### config.mk
export PLATFORM = ihp-sg13g2
export DESIGN_NAME = sin_burst_ctrl
export DESIGN_NICKNAME = d
export VERILOG_FILES = /design/src/rtl/sin_burst_ctrl.sv
export SDC_FILE = /design/constraint.sdc
export NUM_CORES = 1
export LEC_CHECK = 0
export BUFFER_PORTS_ARGS = -buffer_cell sg13g2_buf_2
export CAP_MARGIN = 20
export CORE_MARGIN = 24
export CORE_UTILIZATION = 30
export DETAILED_ROUTE_END_ITERATION = 12
export GPL_TIMING_DRIVEN = 0
export PLACE_DENSITY = 0.55
export SLEW_MARGIN = 20
export SYNTH_ARGS = -nofsm -noshare
export SYNTH_HDL_FRONTEND = slang
export SYNTH_SLANG_ARGS = --single-unit
### constraint.sdc
create_clock -name clk -period 9.6 [get_ports clk]
set_input_delay 0.48 -clock clk [delete_from_list [all_inputs] [get_ports clk]]
set_output_delay 0.48 -clock clk [all_outputs]
set_load 0.1 [all_outputs]
### src/rtl/sin_burst_ctrl.sv
// Start/stop sequenced magic-circle sine source with sample-rate divider,
// burst-length counter and a stalling valid/ready sample stream.
module sin_burst_ctrl #(
  parameter int unsigned        DIV_W    = 16,
  parameter int unsigned        LEN_W    = 12,
  parameter logic signed [15:0] INIT_AMP = 16'sd30000
) (
  input  logic             clk,
  input  logic             rst_n,
  input  logic             start,
  input  logic             stop,
  input  logic [DIV_W-1:0] div,
  input  logic [LEN_W-1:0] burst_len,
  input  logic [2:0]       shift,
  input  logic [1:0]       amp_shift,
  output logic [7:0]       m_data,
  output logic             m_valid,
  input  logic             m_ready,
  output logic             busy,
  output logic             done
);

  typedef enum logic [1:0] {IDLE, RUN, DRAIN} state_t;

  state_t             state;
  logic [DIV_W-1:0]   div_q;
  logic [DIV_W-1:0]   div_cnt;
  logic [LEN_W-1:0]   len_q;
  logic [LEN_W-1:0]   tick_cnt;
  logic [LEN_W-1:0]   tick_cnt_nx;
  logic [3:0]         k_q;
  logic [1:0]         amp_q;
  logic signed [15:0] s;
  logic signed [15:0] c;
  logic signed [15:0] s_nx;
  logic signed [15:0] c_nx;
  logic [7:0]         code;
  logic               accept;
  logic               tick_due;
  logic               tick;

  always_comb begin
    s_nx        = s + (c >>> k_q);
    c_nx        = c - (s_nx >>> k_q);
    // attenuation and the byte select fold into one arithmetic shift;
    // flipping the MSB turns two's complement into offset binary
    code        = 8'(s_nx >>> ({2'b00, amp_q} + 4'd8)) ^ 8'h80;
    tick_cnt_nx = tick_cnt + 1'b1;
    accept      = m_valid && m_ready;
    tick_due    = (state == RUN) && (div_cnt == div_q);
    tick        = tick_due && (!m_valid || m_ready);
  end

  always_ff @(posedge clk or negedge rst_n) begin
    if (!rst_n) begin
      state    <= IDLE;
      div_q    <= '0;
      div_cnt  <= '0;
      len_q    <= '0;
      tick_cnt <= '0;
      k_q      <= 4'd1;
      amp_q    <= '0;
      s        <= '0;
      c        <= INIT_AMP;
      m_data   <= 8'h80;
      m_valid  <= 1'b0;
      busy     <= 1'b0;
      done     <= 1'b0;
    end else begin
      done <= 1'b0;
      case (state)
        IDLE: begin
          if (start) begin
            div_q    <= div;
            len_q    <= burst_len;
            k_q      <= {1'b0, shift} + 4'd1;
            amp_q    <= amp_shift;
            s        <= '0;
            c        <= INIT_AMP;
            div_cnt  <= '0;
            tick_cnt <= '0;
            busy     <= 1'b1;
            state    <= RUN;
          end
        end
        RUN: begin
          if (stop) begin
            state <= DRAIN;
            if (accept) m_valid <= 1'b0;
          end else if (tick) begin
            s        <= s_nx;
            c        <= c_nx;
            m_data   <= code;
            m_valid  <= 1'b1;
            div_cnt  <= '0;
            tick_cnt <= tick_cnt_nx;
            if (len_q != '0 && tick_cnt_nx == len_q) state <= DRAIN;
          end else begin
            // a due tick blocked by backpressure parks the divider at div
            if (!tick_due) div_cnt <= div_cnt + 1'b1;
            if (accept) m_valid <= 1'b0;
          end
        end
        DRAIN: begin
          if (!m_valid || m_ready) begin
            m_valid <= 1'b0;
            done    <= 1'b1;
            busy    <= 1'b0;
            state   <= IDLE;
          end
        end
        default: state <= IDLE;
      endcase
    end
  end

endmodule

==> results by group, run 1 <==
Hold path
  • Hold Crit Class: reg2reg

Power
  • Psw: approximately 1500 uW
  • Pwr Density: 171 nW/um2
  • Power Internal: 1850 uW
  • Clock power frac: 0.118
  • VDD IR-drop max: 2.86 mV
  • Sequential share of power: 0.236
  • Sw frac: 0.453
  • Leak pwr: 2.48 uW
  • Share of total power in combinational logic: 0.645

Final layout
  • Final Cell Area: roughly 20,000 um2
  • Area growth from synthesis to layout: 10.3%
  • Ant. Diodes: 0
  • Nets: 1,527
  • Non-Filler Instances: 1,492
  • Fraction of layout cells with a size suffix above 1: 0.0824

Clock tree
  • Clk Latency, worst-skew pair: ~0.32 ns
  • Clock transition at path regs: approximately 0.03 ns
  • Num CTS Buffers: 17
  • Setup Buffers After CTS: 0
  • Clk sinks: 107
  • Clock Path Buffers: 2
  • CTS H-Tree Depth: 4
  • Clock Root Buffer: buf_8
  • Hold_buf cts: 0
  • Cts repair resizes: 0
  • CTS tree: built

Synthesis
  • Post-synthesis register bit count: 107
  • Library cells used by synthesis: 38
  • Post-synth top area share: 0.294
  • YS warnings: 1
  • Synth Flop Type: dfrbpq_1
  • Top post-synthesis cells by area: dfrbpq_1, o21ai_1, nand2_1
  • Syn avg cell area: about 13 um2
  • Post-Synthesis Net Count: approximately 1,400
  • Netlist Area Pre-Place: around 18,000 um2
  • Cell taking the most area after synthesis: dfrbpq_1
  • Synth Instances: 1,335
  • Seq/Total Area, Yosys: 0.294

STA
  • Peak Freq: 0.168 GHz
  • Final hold slack: about 0.29 ns
  • Final Hold Viols: 0
  • Final worst path period need: 5.95 ns
  • Final setup margin: ~3.7 ns
  • Slew margin rel.: 0.778
  • Setup violators final: 0
  • Max-slew violation count: 0
  • Post-Route Skew: 0.0220 ns
  • Setup tns final: 0 ns
  • Final period util: 0.620
  • Slew at the pin closest to its max-slew limit: 0.557 ns
  • Max-fanout violation count: 1
  • RSZ-0062 raised after global routing: no

Global routing
  • Initial antenna violation count: 0
  • GRT Total Usage: 0.0763
  • Vias in the first global route: 10,200
  • Grt total ovfl: 0
  • Largest net degree at the start of global routing: 17
  • First-pass GRT wire length: 74.2 mm

Placed design
  • Placed cells: 1,470
  • Placed inst area: 18,900 um2
  • Setup Slack @ Placement: roughly 3.8 ns
  • Detailed placement HPWL: 40.5 mm
  • RD Place Congestion: 0.494
  • PortBufs: 47

Setup path
  • RR Startpoint: k_q[1]
  • CP max-delay cell: mux4_1
  • Critical Path End: c[15]
  • Worst Path Max Fanout: 8
  • Worst reg2reg endpoint: c[15]
  • Reg-to-reg slack, setup: 3.65 ns
  • Worst Path Arrival: 6.13 ns
  • Crit start category: flip-flop
  • Crit path launch: k_q[1]
  • CP peak stage delay: 0.29 ns
  • Critical setup path kind: reg2reg
  • Worst path depth: 36
  • Critical Path Sink Type: flip-flop
  • Reg2Reg Depth: 36
  • Bufs and invs on worst path: 14
  • CP required: 9.79 ns
  • Worst path top cell family by delay: buffers and inverters

Routing
  • Vias: 10,400
  • Detailed Routing Iterations Pass 1: 5
  • Initial drt markers: 668
  • Total routed wirelength: 49.8 mm
  • DRC violations left: 0
  • Vias per cell: 7.00
  • ANT nets after route: 0
  • WL per Instance: 33.4 um

Run
  • Max-Cap Viols: 0

Outcome
  • Violated checks: max-fanout violations
  • Run status: finished, violations left

Floorplan
  • Io pins: 49
  • Total die area: 85,200 um2
  • Chip height: 292 um
  • DIE WIDTH: 292 um
  • Initial core utilization: 0.307
  • Floorplan Core Area: between 50,000 and 60,000 um2
  • Tap Count: 0
  • Cell row count: 63
==> logic make-up (layout without fill, tap and decap cells) <==
family / Yosys count / after routing / synth area share
buffers and inverters: 181 / 338 / 0.0842
XOR/XNOR: 68 / 68 / 0.0553
flip-flops: 107 / 107 / 0.294
AND/OR/NAND/NOR: 576 / 576 / 0.286
AO/OA/AOI/OAI: 331 / 331 / 0.188
multiplexers: 72 / 72 / 0.0923
==> metrics by stage <==
| step | power (uW) | util |
|---|---|---|
| after floorplan | 2340 | - |
| after global placement | 2840 | 0.315 |
| after detailed placement | 2940 | 0.326 |
| after CTS | 3350 | 0.339 |
| after global routing | 3590 | 0.339 |
| final | 3370 | 0.339 |
==> cell usage after synthesis (20+ instances only) <==
library cell	count
nor2b_1	22
nor4_1	24
nand3_1	70
xnor2_1	40
nand4_1	31
a21o_1	32
a22oi_1	21
mux2_1	55
buf_1	84
nand2b_1	25
and2_1	35
o21ai_1	160
or2_1	20
nor2_1	105
buf_2	27
nand2_1	146
dfrbpq_1	107
xor2_1	28
a221oi_1	35
a21oi_1	81
inv_1	52
nor3_1	45
==> power groups by stage <==
| stage | sequential [uW] | combinational [uW] | clock [uW] |
|---|---|---|---|
| after floorplan | 801 | 1540 | 0 |
| after global placement | 805 | 2040 | 0 |
| after detailed placement | 804 | 2130 | 0 |
| after CTS | 798 | 2140 | 408 |
| after global routing | 807 | 2370 | 423 |
| final | 797 | 2180 | 400 |
==> routing by layer <==
metal / routed length (um) / global-route usage
Metal5: 264 / 0
Metal4: 2650 / 0.00151
Metal3: 23300 / 0.131
Metal2: 23700 / 0.178
==> area by class of cell <==
type | count | area (um2)
inverter | 53 | 290
clock inverter | 5 | 27.2
clock buffer | 17 | 749
multi-input combinational | 1047 | 11100
sequential | 107 | 5240
fill | 3902 | 38400
timing repair buffer | 135 | 1070
buffer | 128 | 1210
==> worst min path at each step <==
stage / start / end / slack, ns / depth (start not counted)
global placement: m_data[5] / m_data[5] / 0.28 / 2
global route: m_data[2] / m_data[2] / 0.30 / 2
CTS: m_data[4] / m_data[4] / 0.29 / 2
finish: m_data[4] / m_data[4] / 0.29 / 2
detailed placement: m_data[3] / m_data[3] / 0.28 / 2
floorplan: m_data[7] / m_data[7] / 0.26 / 2
==> worst min-delay path, cell delays in order (launching register included) <==
cell	delay (ns)
dfrbpq_1	0.18
nand2_1	0.04
o21ai_1	0.04
==> sequential cells by signal, summed over array words and instances, names as in the netlist <==
| name | flops |
|---|---|
| done | 1 |
| state | 2 |
| k_q | 4 |
| div_cnt | 16 |
| tick_cnt | 12 |
| busy | 1 |
| div_q | 16 |
| m_valid | 1 |
| m_data | 8 |
| c | 16 |
| amp_q | 2 |
| s | 16 |
| len_q | 12 |
==> cells in the final DEF, fill, tap and decap left out, drive strengths merged, types with 40 or more instances in the layout <==
cell type	netlist	final
a21oi	83	83
buf	128	280
dfrbpq	107	107
inv	53	58
mux2	55	55
nand2	148	148
nand3	70	70
nor2	109	109
nor3	48	48
o21ai	160	160
xnor2	40	40
No activity file was read; power rests on OpenSTA's default activity.
==> inputs of run 2 (changes only) <==
--- a/config.mk
+++ b/config.mk
@@ -11,7 +11,7 @@
 export CORE_UTILIZATION = 30
 export DETAILED_ROUTE_END_ITERATION = 12
 export GPL_TIMING_DRIVEN = 0
-export PLACE_DENSITY = 0.55
+export PLACE_DENSITY = 0.57
 export SLEW_MARGIN = 20
 export SYNTH_ARGS = -nofsm -noshare
 export SYNTH_HDL_FRONTEND = slang
==> constraint.sdc (replaced) <==
create_clock -name clk -period 4.9 [get_ports clk]
set_input_delay 0.245 -clock clk [delete_from_list [all_inputs] [get_ports clk]]
set_output_delay 0.245 -clock clk [all_outputs]
set_load 0.1 [all_outputs]
==> run 2 against run 1 <==
The run still ends with max-fanout violations unresolved. Sequential power increased by 96%. Maximum frequency increased by 26%. Design area increased by 4.7%. Global-route usage decreased by 0.078 points. Clock skew decreased by 0.015 ns. Sequential share of layout area decreased by 1.2 points. First-iteration DRC count increased by 19%. Count of clock-buffer cells in the layout unchanged. Critical path depth decreased by 1. Die area unchanged. Critical endpoint is now c[12]. Largest cell class unchanged.
==> results by group, run 2 (synthesized netlist as in run 1, its figures left out) <==
Setup path
  • CP max-delay cell: mux4_1
  • Worst Path Max Fanout: 8
  • Reg2Reg Depth: 35
  • Worst Path Arrival: roughly 4.9 ns
  • Critical setup path kind: reg2reg
  • Most frequent CP cell: buf_4
  • CP peak stage delay: roughly 0.25 ns
  • Critical Path Sink Type: flip-flop
  • CP required: 5.05 ns
  • Crit start category: flip-flop

Final layout
  • Area growth from synthesis to layout: 15.5%
  • Final core utilization: 0.355
  • Non-Filler Instances: 1,566
  • Most frequent cells in the layout: buf_1, o21ai_1, nand2_1
  • Fillcell total: 3,845
  • Nets: 1,601
  • Ant. Diodes: 0
  • Fraction of layout cells with a size suffix above 1: 0.121
  • Most common cell after layout, fill and taps aside: buf_1

Global routing
  • GRT Total Usage: 0.0755
  • Grt total ovfl: 0
  • Initial antenna violation count: 0
  • Vias in the first global route: 10,300
  • Largest net degree at the start of global routing: 17
  • First-pass GRT wire length: 73.9 mm

Power
  • Clock power frac: 0.111
  • Sequential share of power: 0.222
  • Psw: 3120 uW
  • Sw frac: 0.444
  • Pwr Density: 341 nW/um2
  • Share of total power in combinational logic: 0.668
  • Power Internal: slightly below 4000 uW
  • VDD IR-drop max: between 10 and 15 mV
  • Tot Pwr: around 7000 uW
  • Leak pwr: 2.43 uW

Clock tree
  • Clk sinks: 107
  • Num CTS Buffers: 17
  • Hold_buf cts: 0
  • Clock Root Buffer: buf_8
  • CTS tree: built
  • CTS H-Tree Depth: 4
  • Clk Latency, worst-skew pair: 0.30 ns
  • Clock transition at path regs: 0.03 ns
  • Clock Path Buffers: 2

Placed design
  • RD Place Congestion: 0.517
  • Detailed placement HPWL: ~40 mm
  • Placed cells: 1,470
  • PortBufs: 47

Routing
  • Total routed wirelength: a little over 50 mm
  • Initial drt markers: 792
  • Vias: about 11,000
  • DRC violations left: 0
  • Metal2 wire length: 23.4 mm
  • Detailed Routing Iterations Pass 1: 4
  • ANT nets after route: 0
  • Vias per cell: 6.86
  • Metal4 wire length: 3.34 mm
  • WL per Instance: 32.1 um
  • Routed wl Metal3: 23.4 mm

STA
  • Final Hold Viols: 0
  • Peak Freq: 0.212 GHz
  • Post-Route Skew: 0.00692 ns
  • Slew margin rel.: 0.804
  • Max-slew violation count: 0
  • Max-fanout violation count: 1
  • Final period util: 0.961
  • Setup violators final: 0
  • Slew at the pin closest to its max-slew limit: between 0.4 and 0.5 ns
  • Final worst path period need: 4.71 ns

Floorplan
  • DIE WIDTH: 292 um
  • Chip height: between 200 and 300 um
  • Tap Count: 0
  • Floorplan Core Area: 58,100 um2
  • Io pins: between 40 and 50
  • Initial core utilization: 0.307
  • Total die area: 85,200 um2
  • Cell row count: 63

Outcome
  • Run status: finished, violations left
  • Violated checks: max-fanout violations

Hold path
  • Hold Crit Class: in2reg
  • WHS Path Cells: 3

Run
  • Max-Cap Viols: 0
run 2: cell count changes in the layout (fill, tap and decap cells not counted), moves of 7 or more:
cell	delta
a21oi_1	-7
buf_8	+7
buf_4	+15
buf_2	+22
buf_1	+30
a21oi_2	+7
run 2: power by group through the flow:
stage                     Combinational, uW  Clock [uW]  Sequential, uW
after floorplan                        3020           0            1570
after global placement                 3980           0            1570
after detailed placement               4160           0            1570
after CTS                              4280         793            1560
after global routing                   5060         824            1580
final                                  4690         779            1560
run 2: layout make-up:
cell class / count / area (um2) / share of cell area
plain buffers: 126 / 1220 / 0.0593
flip-flops and latches: 107 / 5240 / 0.254
repair buffers: 211 / 1850 / 0.0900
clock buffers: 17 / 749 / 0.0364
multi-input cells: 1047 / 11200 / 0.544
inverters: 53 / 296 / 0.0144
clock inverters: 5 / 27.2 / 0.00132
run 2: through the flow:
step           worst slack (ns)  hold slack [ns]  TNS [ns]  instance area [um2]
4_1_cts                 0.00190           0.0909         0                19900
2_1_floorplan              1.02            0.263         0                17800
6_report                  0.192            0.124         0                20600
5_1_grt                 -0.0907           0.0889    -0.370                20600
3_5_place_dp             -0.868            0.277     -6.33                18900
3_3_place_gp            -0.0791            0.276    -0.131                18300
run 2: what timing repair did:
action	4_1_cts	5_1_grt
resized for setup	21	60
pin swaps	18	41
setup buffers	24	52
setup endpoints to repair	12	8
run 2: path summary, 6_finish.rpt:
check	from	endpoint	slack (ns)
setup / recovery	k_q[3]	c[12]	0.19
hold / removal	amp_shift[0]	amp_q[0]	0.12
setup reg to reg	k_q[3]	c[12]	0.19
hold reg to reg	m_data[2]	m_data[2]	0.29
max in group asynchronous	rst_n	div_q[15]	3.73
min in group asynchronous	rst_n	tick_cnt[5]	0.30
run 2: routing by layer:
layer | GRT usage | part of all wire
Metal2 | 0.174 | 0.47
Metal3 | 0.129 | 0.46
Metal4 | 0.00429 | 0.067
Metal5 | 0 | 0.0027
run 2: worst max-delay path: cells and delay by family, from the launching register on:
family / cells / cell delay [ns]
AND/OR/NAND/NOR: 5 / 0.71
multiplexers: 1 / 0.25
flip-flops: 1 / 0.21
buffers and inverters: 13 / 1.55
XOR/XNOR: 1 / 0.11
AO/OA/AOI/OAI: 15 / 1.71
==> inputs of run 3 (changes only) <==
--- a/config.mk
+++ b/config.mk
@@ -5,8 +5,9 @@
 export SDC_FILE = /design/constraint.sdc
 export NUM_CORES = 1
 export LEC_CHECK = 0
-export BUFFER_PORTS_ARGS = -buffer_cell sg13g2_buf_2
+export BUFFER_PORTS_ARGS = -buffer_cell sg13g2_buf_4
 export CAP_MARGIN = 20
+export CORE_ASPECT_RATIO = 1.25
 export CORE_MARGIN = 24
 export CORE_UTILIZATION = 30
 export DETAILED_ROUTE_END_ITERATION = 12
==> run 3 against run 2 <==
The run still ends with max-fanout violations unresolved. Cell count is 0.45% higher. Register-to-register slack improved by 0.05 ns. Sequential share of layout area fell by 0.39 points. Utilization is 0.31 points higher. Routed wire length up 2.7%. Critical path type unchanged. Highest routed layer unchanged.
==> results by group, run 3 (synthesized netlist as in run 1, its figures left out) <==
Outcome
  • Run status: finished, violations left
  • Violated checks: max-fanout violations

Setup path
  • CP max-delay cell: a221oi_1
  • Critical Path Sink Type: flip-flop
  • Crit start category: flip-flop
  • Bufs and invs on worst path: 12
  • CP required: 5.08 ns
  • Worst Path Arrival: 4.83 ns
  • Worst Path Max Fanout: 8
  • CP peak stage delay: 0.28 ns
  • Worst path top cell family by delay: compound AO/OA/AOI/OAI gates
  • Critical setup path kind: reg2reg

STA
  • Setup tns final: 0 ns
  • Final worst path period need: 4.66 ns
  • RSZ-0062 raised after global routing: yes
  • Max-slew violation count: 0
  • Max-fanout violation count: 1
  • Peak Freq: 0.215 GHz
  • Post-Route Skew: approximately 0.0056 ns
  • Final Hold Viols: 0
  • Final period util: 0.950
  • Final hold slack: 0.113 ns
  • Setup violators final: 0
  • Slew at the pin closest to its max-slew limit: between 0.5 and 0.6 ns
  • Slew margin rel.: 0.763

Final layout
  • Ant. Diodes: 0
  • Non-Filler Instances: 1,573
  • Most frequent cells in the layout: buf_1, o21ai_1, nand2_1
  • Final core utilization: 0.358
  • Nets: between 1,500 and 2,000
  • Fraction of layout cells with a size suffix above 1: 0.120
  • Most common cell after layout, fill and taps aside: buf_1
  • Area growth from synthesis to layout: 17.4%
  • Fillcell total: 3,854

Routing
  • Vias per cell: 7.01
  • Total routed wirelength: between 50 and 60 mm
  • WL per Instance: roughly 33 um
  • Initial drt markers: 931
  • DRC violations left: 0
  • Vias: 11,000
  • Detailed Routing Iterations Pass 1: 4
  • ANT nets after route: 0

Floorplan
  • Chip height: approximately 320 um
  • Cell row count: 71
  • Initial core utilization: 0.305
  • DIE WIDTH: 266 um
  • Tap Count: 0
  • Floorplan Core Area: between 50,000 and 60,000 um2
  • Total die area: 85,300 um2
  • Io pins: 49

Global routing
  • Vias in the first global route: slightly above 10,000
  • Grt total ovfl: 0
  • GRT Total Usage: 0.0787
  • Largest net degree at the start of global routing: 17
  • First-pass GRT wire length: 75.5 mm
  • Initial antenna violation count: 0

Power
  • Leak pwr: 2.45 uW
  • Pwr Density: ~340 nW/um2
  • VDD IR-drop max: 7.65 mV

Clock tree
  • Clk sinks: around 110
  • Clock transition at path regs: 0.03 ns
  • Clock Root Buffer: buf_8
  • Clk Latency, worst-skew pair: 0.31 ns
  • CTS H-Tree Depth: 4
  • CTS tree: built
  • Num CTS Buffers: 17
  • Clock Path Buffers: 2

Placed design
  • Detailed placement HPWL: between 40 and 50 mm
  • Placed cells: 1,472
  • PortBufs: 47
  • RD Place Congestion: 0.503

Run
  • Max-Cap Viols: 0

Hold path
  • Hold Crit Class: in2reg
==> run 3: changes by cell type in the layout (fill, tap and decap cells not counted), sizes merged <==
cell | before | now
buf | 354 | 361
==> run 3: worst min-delay path, cell delays in order <==
cell	delay, ns
buf_4	0.07
nand2_1	0.04
o21ai_1	0.04
==> run 3: repair_timing <==
item	in CTS	in global routing
cloned	0	0
hold buffers	0	0
setup endpoints to repair	10	7
setup buffers	22	60
pin swaps	11	47
resized for setup	23	63
==> run 3: through the flow <==
step / setup slack (ns) / total power, uW / area [um2]
2_1_floorplan: 1.02 / 4590 / 17800
3_3_place_gp: -0.0923 / 5560 / 18500
3_5_place_dp: -0.728 / 5760 / 19200
4_1_cts: 0.00618 / 6640 / 20200
5_1_grt: -0.0684 / 7470 / 20900
6_report: 0.243 / 7030 / 20900
==> run 3: final timing paths <==
path,from,to,slack (ns),cells after the start
setup / recovery,k_q[0],c[11],0.24,34
hold / removal,shift[0],k_q[0],0.11,3
setup reg to reg,k_q[0],c[11],0.24,34
hold reg to reg,m_data[5],m_data[5],0.29,2
max in group asynchronous,rst_n,div_q[1],3.78,5
min in group asynchronous,rst_n,div_cnt[7],0.56,3
==> run 3: final cells by class <==
| type | count | area (um2) | area share |
|---|---|---|---|
| Multi-Input combinational cell | 1047 | 11200 | 0.534 |
| Timing Repair Buffer | 218 | 2190 | 0.105 |
| Clock inverter | 5 | 27.2 | 0.00130 |
| Buffer | 126 | 1240 | 0.0595 |
| Clock buffer | 17 | 749 | 0.0358 |
| Inverter | 53 | 294 | 0.0140 |
| Sequential cell | 107 | 5250 | 0.251 |
==> run 3: metal layers <==
metal,track usage,wire [um]
Metal5,0,24
Metal4,0.0122,5520
Metal3,0.112,20600
Metal2,0.200,25400
==> run 3: report_power, final <==
group	internal, uW	switching, uW
registers	1460	101
logic	1960	2740
clock network	493	277
total	3920	3110
